$ cat config.mk
export PLATFORM = asap7
export DESIGN_NAME = align_shift_pipe
export DESIGN_NICKNAME = d
export VERILOG_FILES = /design/src/rtl/align_shift_pipe.sv
export SDC_FILE = /design/constraint.sdc
export NUM_CORES = 1
export LEC_CHECK = 0
export BUFFER_PORTS_ARGS = -buffer_cell BUFx2_ASAP7_75t_R
export CORE_AREA = 1 1 30.6 30.8
export CORNER = BC
export CTS_BUF_LIST = BUFx4_ASAP7_75t_R BUFx8_ASAP7_75t_R BUFx16f_ASAP7_75t_R
export DETAILED_ROUTE_END_ITERATION = 7
export DIE_AREA = 0 0 31.6 31.8
export PLACE_DENSITY_LB_ADDON = 0.3
export SYNTH_ARGS = -nofsm -noshare
export SYNTH_HDL_FRONTEND = slang
export SYNTH_SLANG_ARGS = --single-unit
export TNS_END_PERCENT = 5
$ cat constraint.sdc
# times in ps, capacitances in fF
create_clock -name clk -period 270 [get_ports clk]
set_clock_uncertainty 15 [all_clocks]
set_input_delay 40.5 -clock clk [delete_from_list [all_inputs] [get_ports clk]]
set_output_delay 40.5 -clock clk [all_outputs]
set_load 3 [all_outputs]
$ cat src/rtl/align_shift_pipe.sv
// Pipelined right shifter for FP significand alignment and normalisation.
// One log-shift level per register stage, with sticky, fill, tag and valid/ready.
module align_shift_pipe #(
  parameter int WIDTH = 49,
  parameter int TAG_W = 10
) (
  input  logic                     clk,
  input  logic                     rst,
  input  logic [WIDTH-1:0]         in,
  input  logic [$clog2(WIDTH)-1:0] nshift,
  input  logic                     arith,
  input  logic [TAG_W-1:0]         tag_in,
  input  logic                     in_valid,
  output logic                     in_ready,
  output logic [WIDTH-1:0]         out,
  output logic                     sticky,
  output logic [TAG_W-1:0]         tag_out,
  output logic                     out_valid,
  input  logic                     out_ready
);

  localparam int SHW = $clog2(WIDTH);

  logic [WIDTH-1:0] data_a [SHW];
  logic [SHW-1:0]   sh_a   [SHW];
  logic [TAG_W-1:0] tag_a  [SHW];
  logic             fill_a [SHW];
  logic             stk_a  [SHW];
  logic             v_a    [SHW];
  logic [SHW:0]     rdy;

  assign rdy[SHW] = out_ready;

  for (genvar i = 0; i < SHW; i++) begin : g_lvl
    localparam int K = SHW - 1 - i;
    localparam int S = 1 << K;

    logic [WIDTH-1:0] din;
    logic [WIDTH-1:0] dsh;
    logic [SHW-1:0]   shin;
    logic [TAG_W-1:0] tin;
    logic             fin;
    logic             sin;
    logic             vin;
    logic             en;
    logic             lost;

    logic [WIDTH-1:0] data_q, data_d;
    logic [SHW-1:0]   sh_q;
    logic [TAG_W-1:0] tag_q;
    logic             fill_q;
    logic             stk_q, stk_d;
    logic             v_q;

    if (i == 0) begin : g_head
      assign din  = in;
      assign shin = nshift;
      assign tin  = tag_in;
      assign fin  = arith & in[WIDTH-1];
      assign sin  = 1'b0;
      assign vin  = in_valid;
    end else begin : g_body
      assign din  = data_a[i-1];
      assign shin = sh_a[i-1];
      assign tin  = tag_a[i-1];
      assign fin  = fill_a[i-1];
      assign sin  = stk_a[i-1];
      assign vin  = v_a[i-1];
    end

    assign en = shin[K];

    // A level whose step reaches the full width flushes everything out
    if (S >= WIDTH) begin : g_flush
      assign dsh  = {WIDTH{fin}};
      assign lost = |din;
    end else begin : g_part
      assign dsh  = {{S{fin}}, din[WIDTH-1:S]};
      assign lost = |din[S-1:0];
    end

    assign data_d = en ? dsh : din;
    assign stk_d  = sin | (en & lost);
    assign rdy[i] = !v_q | rdy[i+1];

    always_ff @(posedge clk) begin
      if (rst) begin
        data_q <= '0;
        sh_q   <= '0;
        tag_q  <= '0;
        fill_q <= 1'b0;
        stk_q  <= 1'b0;
        v_q    <= 1'b0;
      end else if (rdy[i]) begin
        v_q <= vin;
        if (vin) begin
          data_q <= data_d;
          sh_q   <= shin;
          tag_q  <= tin;
          fill_q <= fin;
          stk_q  <= stk_d;
        end
      end
    end

    assign data_a[i] = data_q;
    assign sh_a[i]   = sh_q;
    assign tag_a[i]  = tag_q;
    assign fill_a[i] = fill_q;
    assign stk_a[i]  = stk_q;
    assign v_a[i]    = v_q;
  end

  assign in_ready  = rdy[0];
  assign out       = data_a[SHW-1];
  assign sticky    = stk_a[SHW-1];
  assign tag_out   = tag_a[SHW-1];
  assign out_valid = v_a[SHW-1];

  logic unused_tail;
  assign unused_tail = ^{sh_a[SHW-1], fill_a[SHW-1]};

endmodule

==> impl.org, run 1 <==
** Critical path
- Reg2Reg Setup Slack :: 3 ps
- Along the worst path, the maximum fanout reaches 31.
- STA classifies the critical path endpoint as a flip-flop.
- Among all stages on the critical path, the largest delay is contributed by OR4x1_ASAP7_75t_R.
- Critical path startpoint :: out_valid
- Worst Setup Path Type :: reg2reg
- Critical path's largest stage delay :: 48 ps
- The worst register-to-register path has a depth of 7.
- In this run the critical register-to-register path is launched from out_valid.
- In this run the critical register-to-register path is captured at g_lvl[0].data_q[18].
- Data arrives at the worst endpoint at 313 ps.
- Chain of cells forming the critical path :: BUFx3, OR4x1, OAI21x1, NOR2x1, BUFx6f, AOI221x1, BUFx2
- CP required :: 316 ps
- Crit path launch type :: flip-flop

** Layout
- In the final layout, the share of cells above drive strength 1 is 0.508.
- Filler-free cell count of the finished design :: 2272
- 0 antenna diodes ended up in the layout.
- The area growth from synthesis to layout is 12.7%.
- Fill cell instance count of the final layout :: 3880
- Area of combinational cells with multiple inputs :: 130 sq um
- In the final layout, flip-flops and latches occupy 113 sq um.
- The net count of the finished layout is 2051.
- Most common library cell in the layout ignoring fill and taps :: DFFHQNx1_ASAP7_75t_R
- Top library cells by usage in the layout, fill and taps aside :: DFFHQNx1_ASAP7_75t_R, OA211x2_ASAP7_75t_R, BUFx2_ASAP7_75t_R, AOI211x1_ASAP7_75t_R, OR2x2_ASAP7_75t_R

** Timing
- For this run, the top clock speed supported by timing is 3740 MHz.
- Final hold slack :: 3.92 ps
- Setup repair after global routing missed its margin :: yes
- Final hold viol count :: 0
- Crit share post-route :: 0.989
- For the pin with the worst max-slew slack, the measured transition is 120 ps.
- The final-report max-slew violation count was 0.
- Final min period :: 267 ps
- Total setup violations reported at the end of the flow :: 0
- Worst slew margin :: 0.624

** Logic synthesis
- Averaged over all synthesized cells, the footprint is 0.148 sq um.
- Syn Nets :: 1831
- For this run, the number of Yosys warnings is 1.
- Register area share after synthesis :: 0.432
- Post-synth cell types :: 23
- Summing every instance area after synthesis gives 261 sq um.
- In the synthesized netlist, the number of instances is 1761.
- Post-synthesis sequential element count :: 386

** Power
- Cell area power density :: 15500 nW/um^2
- Worst IR Drop VDD :: 0.00592 V
- For this design the static power due to leakage is 0.182 uW.
- The design draws 4550 uW.

** Flow run
- MaxCap Viol Count :: 0

** Clocking
- At the later pin of the worst-skew pair, clock insertion delay measures 73 ps.
- The cell sitting at the root of the clock tree is a BUFx8_ASAP7_75t_R.
- Number of levels in the clock H-tree :: 1
- Clk sink count :: 386
- After clock tree synthesis, the clock-pin slew on the worst setup and hold paths is 13 ps.
- CTS tree :: built
- The number of clock buffers added by TritonCTS is 22.
- Number of buffers on the longest clock path :: 3

** Drt
- Using the TritonRoute via totals, the vias-per-cell ratio works out to 7.34.
- The count of nets left with antenna violations once routing finished came out at 0.
- After detailed routing, the number of remaining DRC violations is 0.
- Routed wire per std cell :: 2.31 um
- The pre-antenna-repair detailed-routing pass consisted of 4 iterations.
- The first routing iteration left 470 violations.
- Routed wire length :: 5250 um
- Total via count after detailed routing :: 16700

** Floorplanning
- In this run the core area contains 110 standard-cell rows.
- Vertical die dimension :: 31.8 um
- Die Outline Area :: 1000 sq um
- The initial utilization of the core area, before any placement, comes to 0.297.
- 132 I/O pins were placed.
- In this run the standard cell core region covers 877 sq um.
- Chip width :: 31.6 um

** Outcome
- Status :: finished, final reports clean

** Global routing
- The first global-routing pass estimated 8280 um of wire.
- Pin count of the biggest net entering global routing :: 58
- Number of global-route vias before repair :: 15400
- The total overflow left after global routing is 0.
- GR Util All Layers :: 0.0617

** Placement
- Cell count after placement :: 2034
- Dpl hpwl :: 3740 um
- At the end of routability-driven placement, the weighted congestion stood at 0.545.
- Buffers placed on the I/O ports in this run total 131.

** Min path
- The worst hold path begins at in_valid.
- Counting instances, the worst hold path has a depth of 5.
- For hold timing, the worst endpoint is g_lvl[0].stk_q.
- Type of the most critical hold path :: in2reg
stage by stage:
stage / instance area, sq um / worst slack [ps] / utilization / TNS, ps
final: 294 / 2.89 / 0.335 / 0
after detailed placement: 270 / 23.7 / 0.308 / 0
after CTS: 294 / -12.2 / 0.335 / -12.2
after floorplan: 261 / 57.2 / - / 0
after global routing: 294 / -5.20 / 0.335 / -5.20
after global placement: 270 / 24.6 / 0.308 / 0
Yosys cell counts:
cell type | n | share of area
OR3x1_ASAP7_75t_R | 3 | 0.0010
BUFx6f_ASAP7_75t_R | 5 | 0.0028
BUFx2_ASAP7_75t_R | 160 | 0.045
NOR2x1_ASAP7_75t_R | 4 | 0.0013
AND5x1_ASAP7_75t_R | 3 | 0.0013
OR4x1_ASAP7_75t_R | 6 | 0.0023
OR5x1_ASAP7_75t_R | 5 | 0.0022
AND2x2_ASAP7_75t_R | 25 | 0.0084
AND4x1_ASAP7_75t_R | 5 | 0.0020
NAND2x1_ASAP7_75t_R | 156 | 0.052
INVx1_ASAP7_75t_R | 103 | 0.017
AOI221x1_ASAP7_75t_R | 32 | 0.025
AOI21x1_ASAP7_75t_R | 34 | 0.015
AO21x1_ASAP7_75t_R | 26 | 0.0087
AO32x1_ASAP7_75t_R | 1 | 0.00045
AND3x1_ASAP7_75t_R | 3 | 0.0010
OA211x2_ASAP7_75t_R | 345 | 0.15
OA21x2_ASAP7_75t_R | 4 | 0.0016
BUFx3_ASAP7_75t_R | 18 | 0.0060
DFFHQNx1_ASAP7_75t_R | 386 | 0.43
OAI21x1_ASAP7_75t_R | 2 | 0.00089
OR2x2_ASAP7_75t_R | 216 | 0.072
AOI211x1_ASAP7_75t_R | 219 | 0.15
cell families (layout without fill, tap and decap cells):
group / after synthesis / in the layout / share of synthesized area
and+or+nand+nor: 426 / 426 / 0.144
buffers and inverters: 286 / 521 / 0.0708
DFF: 386 / 386 / 0.432
AOI/OAI and AO/OA: 663 / 663 / 0.353
worst max-delay path, delay by kind of cell (launching register included):
family	cells	cell delay (ps)
and+or+nand+nor	2	65
DFF	1	38
AOI/OAI and AO/OA	2	53
buffers and inverters	3	57
final cells by class:
| cell class | count | share of cell area |
|---|---|---|
| clock buffer | 32 | 0.0297 |
| clock inverter | 7 | 0.00169 |
| inverter | 103 | 0.0154 |
| multi-input combinational | 1089 | 0.442 |
| sequential | 386 | 0.383 |
| tap | 276 | 0.0274 |
| timing repair buffer | 379 | 0.101 |
report_power, final:
group	leakage (uW)	switching [uW]	internal (uW)
clock network	0.00897	769	915
logic	0.110	256	247
registers	0.0631	91.8	2280
total	0.182	1120	3440
how the worst max path moves through the flow:
stage,slack (ps),to
global route,-5,in_ready
detailed placement,24,g_lvl[0].data_q[3]
global placement,25,g_lvl[0].data_q[4]
CTS,-12,in_ready
floorplan,57,g_lvl[3].tag_q[0]
finish,3,g_lvl[0].data_q[18]
metal layers:
metal,track usage,share of wire,wire length (um),up-vias
M1,-,-,-,6795
M7,0,0,0,-
M5,0.00932,0.019,99,0
M6,0,0,0,0
M4,0.0111,0.045,234,76
M2,0.169,0.50,2610,9340
M3,0.112,0.44,2300,470
registers in the layout, summed over array words and instances (netlist names):
signal,flops
g_lvl.fill_q,5
sticky,1
g_lvl.v_q,5
tag_out,10
g_lvl.data_q,245
g_lvl.tag_q,50
out,49
out_valid,1
g_lvl.sh_q,15
g_lvl.stk_q,5
repair_timing:
action / CTS / global route
gates resized for setup: 3 / 1
endpoints found under the setup margin: 1 / 1
endpoints found under the hold margin: 90 / 0
setup buffers: 5 / 0
pin swaps: 2 / 2
hold buffers: 195 / 0
(Power assumes the default switching activity.)
==> run 2, diff against run 1 <==
==> constraint.sdc (replaced) <==
# times in ps, capacitances in fF
create_clock -name clk -period 270 [get_ports clk]
set_clock_uncertainty 15 [all_clocks]
set_input_delay 13.5 -clock clk [delete_from_list [all_inputs] [get_ports clk]]
set_output_delay 13.5 -clock clk [all_outputs]
set_load 3 [all_outputs]
==> run 2 against run 1 <==
  * Via count is 4.1% higher
  * Maximum frequency increased by 3.7%
  * Global-route usage up 0.19 points
  * Combinational power is 11% higher
  * Total power is essentially flat
  * Final cell count up 6.3%
  * Die area did not move
  * Highest routed layer unchanged
  * Critical path type is now reg2out
  * Clock-buffer cell count is 2 lower
  * First-iteration DRC count decreased by 1.3%
  * Utilization up 1.2 points
  * Sequential power about the same
==> impl.org, run 2 (synthesized netlist as in run 1, its figures left out) <==
** Drt
- After detailed routing, the average wire length per cell comes to 2.23 um.
- After the first detailed-routing iteration, the DRC count stood at 464.
- For this block, the routed nets add up to 5400 um of wire.
- The count of nets left with antenna violations once routing finished came out at 0.
- In the routed layout, each cell is associated on average with a via count of 7.19.
- The first TritonRoute pass finished after 4 iterations.
- The routed layout has 17400 vias.
- Total DRC errors in the routed layout :: 0

** Timing
- Hold is met by 4.83 ps.
- After routing, the total negative slack on setup checks comes to 0 ps.
- Setup slack on the critical path of the routed design comes to 12.5 ps.
- Total setup violations reported at the end of the flow :: 0
- The final-report max-slew violation count came to 0.
- After layout, the minimum clock period comes to 258 ps.
- Crit share post-route :: 0.954
- For the pin with the worst max-slew slack, the measured transition is 226 ps.
- The number of hold-slack violations in the final timing report was 0.
- Setup repair after global routing left no endpoint under its margin.
- Peak Freq :: 3880 MHz
- Worst slew margin :: 0.294

** Clocking
- In this run the number of H-tree levels came out at 1.
- Clk sink count :: 386
- TritonCTS Buffers :: 22
- TritonCTS built the clock tree.
- Clock transition at the register clock pins on the worst setup and hold paths after CTS :: 17 ps
- In this run the deepest clock path goes through 3 buffers.
- Clock latency on the worst-skew pair, taken at its later pin, is 73 ps.
- The root buffer cell chosen for the clock tree is BUFx8_ASAP7_75t_R.
- Post-CTS Setup Bufs :: 0

** Global routing
- The first global-routing pass estimated 8570 um of wire.
- The total overflow left after global routing is 0.
- GR Util All Layers :: 0.0636
- Entering global routing, the biggest net connects 81 pins.
- The number of global-route vias before repair is 16200.

** Layout
- Count of nets after finishing :: 2194
- Top library cells by usage in the layout, fill and taps aside :: BUFx2_ASAP7_75t_R, DFFHQNx1_ASAP7_75t_R, OA211x2_ASAP7_75t_R, AOI211x1_ASAP7_75t_R, OR2x2_ASAP7_75t_R
- Of the cells placed in the final design, the portion with a size suffix greater than 1 is 0.541.
- After the flow finishes, the layout carries non-filler instances totaling 2416.
- Measured on the finished design, the core utilization comes to 0.347.
- The register with the most flip-flops in the layout has 245 of them.
- Ranked by flip-flop count, first place goes to g_lvl.data_q.
- 0 antenna diodes ended up in the layout.
- Area Overhead vs Synth :: 16.7%
- Most common library cell in the layout ignoring fill and taps :: BUFx2_ASAP7_75t_R

** Floorplanning
- The floorplan has 110 rows.
- In this run the standard cell core region covers 877 sq um.
- In this run the horizontal extent of the chip is 31.6 um.
- Starting Density :: 0.297
- Vertical die dimension :: 31.8 um
- The die covers 1000 sq um.
- Pin placement for this block handled 132 I/O pins.

** Power
- Of the total power, combinational logic draws 0.123.
- Worst IR Drop VDD :: 0.00621 V
- The share of total power dissipated in sequential elements is 0.519.
- Of the total power, the clock network draws 0.358.
- Cell area power density :: 15000 nW/um^2
- Of the total power, the share spent switching nets is 0.251.
- Summed over all cells, the static leakage comes to 0.189 uW.
- Cell internal power was estimated by the tool at 3410 uW.
- Switching power summed over all nets :: 1140 uW

** Critical path
- STA puts the critical path data arrival time at 229 ps.
- Broken down by cell family, the worst path's largest delay share belongs to simple AND/OR/NAND/NOR gates.
- Walking the worst path, the cells encountered are OR5x2, OR3x1, BUFx2.
- The worst register-to-register path has a setup slack of 14 ps.
- CP required :: 242 ps
- Critical path buffers and inverters :: 1
- Counting cells, the worst reg-to-reg path comes to 6.
- The critical path is of the reg2out type.
- Kind of end point of the critical path :: output pin
- R2r startpoint :: g_lvl[4].v_q
- Along the worst path, the maximum fanout reaches 7.
- The endpoint identified for the worst register-to-register timing path is g_lvl[0].data_q[27].
- For this design, the slowest cell found on the critical path is DFFHQNx1_ASAP7_75t_R.
- Critical path's largest stage delay :: 50 ps
- STA classifies the critical path startpoint as a flip-flop.

** Placement
- Dpl hpwl :: 3770 um
- Count of buffers from port buffering :: 131
- After detailed placement, the design holds a cell count of 2033.
- The congestion estimate from routability-driven global placement came to 0.532.
- Pre-CTS setup slack :: 25.9 ps

** Min path
- Type of the most critical hold path :: in2reg
- For hold timing, the worst endpoint is g_lvl[0].data_q[20].
- Source of the worst hold timing path :: in[20]
- Along the worst hold path, the cell count comes to 8.

** Outcome
- Status :: finished, final reports clean

** Flow run
- MaxCap Viol Count :: 0
## run 2: cell count changes in the layout (fill, tap and decap cells not counted), sizes merged
| cell | before | now |
|---|---|---|
| BUF | 411 | 552 |
| INV | 110 | 113 |
## run 2: worst max path at each step
stage                       startpoint                 to  slack [ps]  cells after the start
final                     g_lvl[4].v_q           in_ready          12                      3
after global routing      g_lvl[4].v_q           in_ready           1                      3
after CTS                    out_valid           in_ready           8                      3
after detailed placement     out_valid  g_lvl[1].tag_q[1]          26                      5
after global placement       out_valid  g_lvl[1].tag_q[2]          30                      5
after floorplan           g_lvl[4].v_q  g_lvl[3].tag_q[0]          57                      6
## run 2: power groups by stage
| stage | sequential, uW | combinational [uW] | clock [uW] |
|---|---|---|---|
| 2_1_floorplan | 2410 | 386 | 0 |
| 3_3_place_gp | 2440 | 436 | 0 |
| 3_5_place_dp | 2440 | 441 | 0 |
| 4_1_cts | 2370 | 556 | 1650 |
| 5_1_grt | 2370 | 588 | 1710 |
| 6_report | 2370 | 560 | 1630 |
## run 2: layout make-up
class / count / area, sq um
clock inverter: 10 / 0.816
inverter: 103 / 4.52
sequential: 386 / 113
fill: 3982 / 573
clock buffer: 30 / 8.02
tap: 276 / 8.05
multi-input combinational: 1089 / 130
timing repair buffer: 522 / 40.3
## run 2: worst reg2reg max path, stage delays in order (launching register included)
cell	delay, ps
DFFHQNx1_ASAP7_75t_R	50
OR4x2_ASAP7_75t_R	47
OAI21x1_ASAP7_75t_R	37
NOR2x1_ASAP7_75t_R	23
BUFx6f_ASAP7_75t_R	24
AOI221x1_ASAP7_75t_R	31
BUFx2_ASAP7_75t_R	17
## run 2: layer usage
| layer | wire [um] | global-route usage |
|---|---|---|
| M4 | 287 | 0.0128 |
| M5 | 103 | 0.00908 |
| M7 | 0 | 0 |
| M2 | 2610 | 0.171 |
| M3 | 2390 | 0.118 |
| M6 | 0 | 0 |
## run 2: what timing repair did
action                                  CTS  global route
endpoints found under the setup margin    0            26
hold endpoints to repair                277             0
resized for setup                         0             2
hold buffers                            343             0
## run 2: per-stage QoR
stage / cell area, sq um / total power, uW
2_1_floorplan: 261 / 2800
6_report: 304 / 4560
4_1_cts: 304 / 4580
3_5_place_dp: 270 / 2880
5_1_grt: 304 / 4670
3_3_place_gp: 270 / 2870
==> run 3, diff against run 2 <==
Settings changed: PLACE_DENSITY set to 0.57, PLACE_DENSITY_LB_ADDON 0.3 to not set.
==> run 3 against run 2 <==
  * First-iteration DRC count grew 3.7%
  * Clock power is essentially flat
  * Hold slack lost 0.42 ps
  * Critical path depth grew 1
  * Final cell count grew 0.17%
  * Final area grew 0.17%
  * Critical endpoint unchanged
==> impl.org, run 3 (synthesized netlist as in run 1, its figures left out) <==
** Floorplanning
- Number of standard-cell rows in the floorplan :: 110
- In this run the standard cell core region covers 877 sq um.
- Starting Density :: 0.297
- Die Outline Area :: 1000 sq um
- Number of I/O pins :: 132
- The die is 31.6 um wide.
- Vertical die dimension :: 31.8 um

** Layout
- For this run, the post-layout net count is 2199.
- Relative to the synthesized area, the layout overhead comes to 16.9%.
- Finished Core Util :: 0.347
- 0 antenna diodes ended up in the layout.
- Flip-flop count of the largest register, all copies and words added :: 245
- Fill cell instance count of the final layout :: 3788
- Register containing the most flip-flops in the final layout :: g_lvl.data_q
- Top library cells by usage in the layout, fill and taps aside :: BUFx2_ASAP7_75t_R, DFFHQNx1_ASAP7_75t_R, OA211x2_ASAP7_75t_R, AOI211x1_ASAP7_75t_R, OR2x2_ASAP7_75t_R
- Of the cells placed in the final design, the portion with a size suffix greater than 1 is 0.542.
- Leaving out fill and tap cells, the most frequent cell in the layout is BUFx2_ASAP7_75t_R.
- Fin area :: 305 sq um

** Critical path
- The startpoint identified for the worst register-to-register timing path is g_lvl[3].v_q.
- Crit path launch type :: flip-flop
- R2R cell count :: 6
- In this run the worst path has a maximum fanout of 4.
- STA classifies the critical path endpoint as an output pin.
- For the worst setup path, the data required time is 242 ps.
- End of the worst register-to-register path :: g_lvl[1].data_q[9]
- Crit path DAT :: 233 ps
- The worst setup path is of the reg2out kind.
- Reg2Reg Setup Slack :: 13 ps

** Drt
- Number of design-rule violations left by the first detailed-router iteration :: 481
- Dividing the detail-routed via count by the number of cells gives 7.30.
- The first detailed-routing pass ran for 4 iterations.
- Total via count after detailed routing :: 17700
- Wires add up to 5540 um.
- Dividing the detail-routed wire length by the instance count gives 2.29 um.
- Total DRC errors in the routed layout :: 0
- Antenna Violating Nets Remaining :: 0

** Timing
- The number of hold-slack violations in the final timing report came to 0.
- Hold is met by 4.41 ps.
- Peak Freq :: 3830 MHz
- Setup repair after global routing missed its margin :: no
- Transition time at the pin with the least slew margin :: 184 ps
- The worst path meets setup with 8.57 ps of slack.
- Total setup violations reported at the end of the flow :: 0
- The final-report max-slew violation count is 0.
- Total Neg Setup Slack :: 0 ps
- Worst slew margin :: 0.426
- The smallest clock period supported by the final layout is computed as 261 ps.
- Crit share post-route :: 0.968

** Clocking
- TritonCTS built the clock tree.
- The longest clock path from root to sink contains 3 buffers.
- The number of clock buffers added by TritonCTS is 22.
- Number of levels in the clock H-tree :: 1
- Clock latency at the later pin of the worst-skew pair :: 71 ps
- In this run the clock root is driven by a BUFx8_ASAP7_75t_R.
- Clk sink count :: 386
- Clock transition at the register clock pins on the worst setup and hold paths after CTS :: 13 ps

** Placement
- Count of buffers from port buffering :: 131
- Summing all placed instances gives a cell area of 270 sq um.
- Final RePlAce weighted congestion :: 0.543
- Dpl hpwl :: 3740 um
- OpenSTA, run right after detailed placement, puts the worst setup slack at 28.7 ps.

** Power
- For this design the static power due to leakage is 0.189 uW.
- Cell area power density :: 15000 nW/um^2
- The worst-case IR drop observed on VDD is 0.00583 V.

** Min path
- End point of the worst hold path :: g_lvl[0].v_q
- In this run the worst hold path is classified as in2reg.
- The startpoint identified for the worst hold timing path is in_valid.
- Along the worst hold path, the cell count comes to 8.

** Flow run
- MaxCap Viol Count :: 0

** Global routing
- Number of global-route vias before repair :: 16300
- Entering global routing, the biggest net connects 94 pins.
- GR Util All Layers :: 0.0651
- Gr ovfl total :: 0
- In the global route stage, M2 resource usage came out at 0.177.
- Global-route wire length before repair :: 8710 um
- The layer flagged by global routing as most heavily used is M2.
- In the global route stage, M4 resource usage came out at 0.0124.
- In the global route stage, M3 resource usage came out at 0.118.

** Outcome
- The flow ran to the end, and the final reports show no timing, DRC or antenna violations.
run 3: changes by cell type in the layout (fill, tap and decap cells not counted), moves of 2 or more:
cell                before  now
BUFx2_ASAP7_75t_R      473  477
BUFx3_ASAP7_75t_R       27   34
BUFx8_ASAP7_75t_R        5   10
BUFx6f_ASAP7_75t_R      21   13
INVx5_ASAP7_75t_R        0    2
INVx6_ASAP7_75t_R        2    0
BUFx4_ASAP7_75t_R        4    1
run 3: how the worst max path moves through the flow:
stage / slack, ps / to / startpoint / cells after the start
floorplan: 57 / g_lvl[3].tag_q[0] / g_lvl[4].v_q / 6
global placement: 32 / g_lvl[2].data_q[13] / g_lvl[3].v_q / 4
detailed placement: 29 / g_lvl[2].data_q[15] / out_valid / 4
CTS: 4 / in_ready / g_lvl[3].v_q / 4
global route: 0.5 / in_ready / g_lvl[3].v_q / 4
finish: 9 / in_ready / g_lvl[3].v_q / 4
run 3: timing repair:
item                                   in CTS  in global routing
endpoints found under the hold margin     267                  0
hold buffers                              348                  0
setup endpoints to repair                   1                  0
setup buffers                               1                  0
run 3: final cells by class:
type,instances,area (sq um),area share
tap,276,8.05,0.0264
sequential,386,113,0.369
clock buffer,31,8.41,0.0276
clock inverter,8,0.583,0.00191
inverter,103,4.52,0.0148
multi-input combinational,1089,130,0.426
timing repair buffer,527,40.7,0.134
run 3: routing by layer:
layer	up-vias	wire length, um
M7	-	0
M6	0	0
M5	0	123
M4	101	315
M3	647	2430
M2	9820	2670
M1	7091	-
run 3: worst max-delay path, cell delays in order, from the launching register on:
cell and delay, ps:
DFFHQNx2_ASAP7_75t_R 51, OR5x2_ASAP7_75t_R 43, BUFx3_ASAP7_75t_R 17, OR3x1_ASAP7_75t_R 27, BUFx2_ASAP7_75t_R 22
run 3: through the flow:
stage | std cells | total power, uW
after detailed placement | 2032 | 2880
after floorplan | 1761 | 2800
after global placement | 2032 | 2870
after CTS | 2420 | 4600
after global routing | 2420 | 4690
final | 2420 | 4590
run 3: power breakdown:
part | total, uW | leakage, uW | switching (uW) | internal (uW)
combinational | 560 | 0.117 | 270 | 290
sequential | 2370 | 0.0631 | 95.6 | 2280
clock | 1650 | 0.00869 | 770 | 883
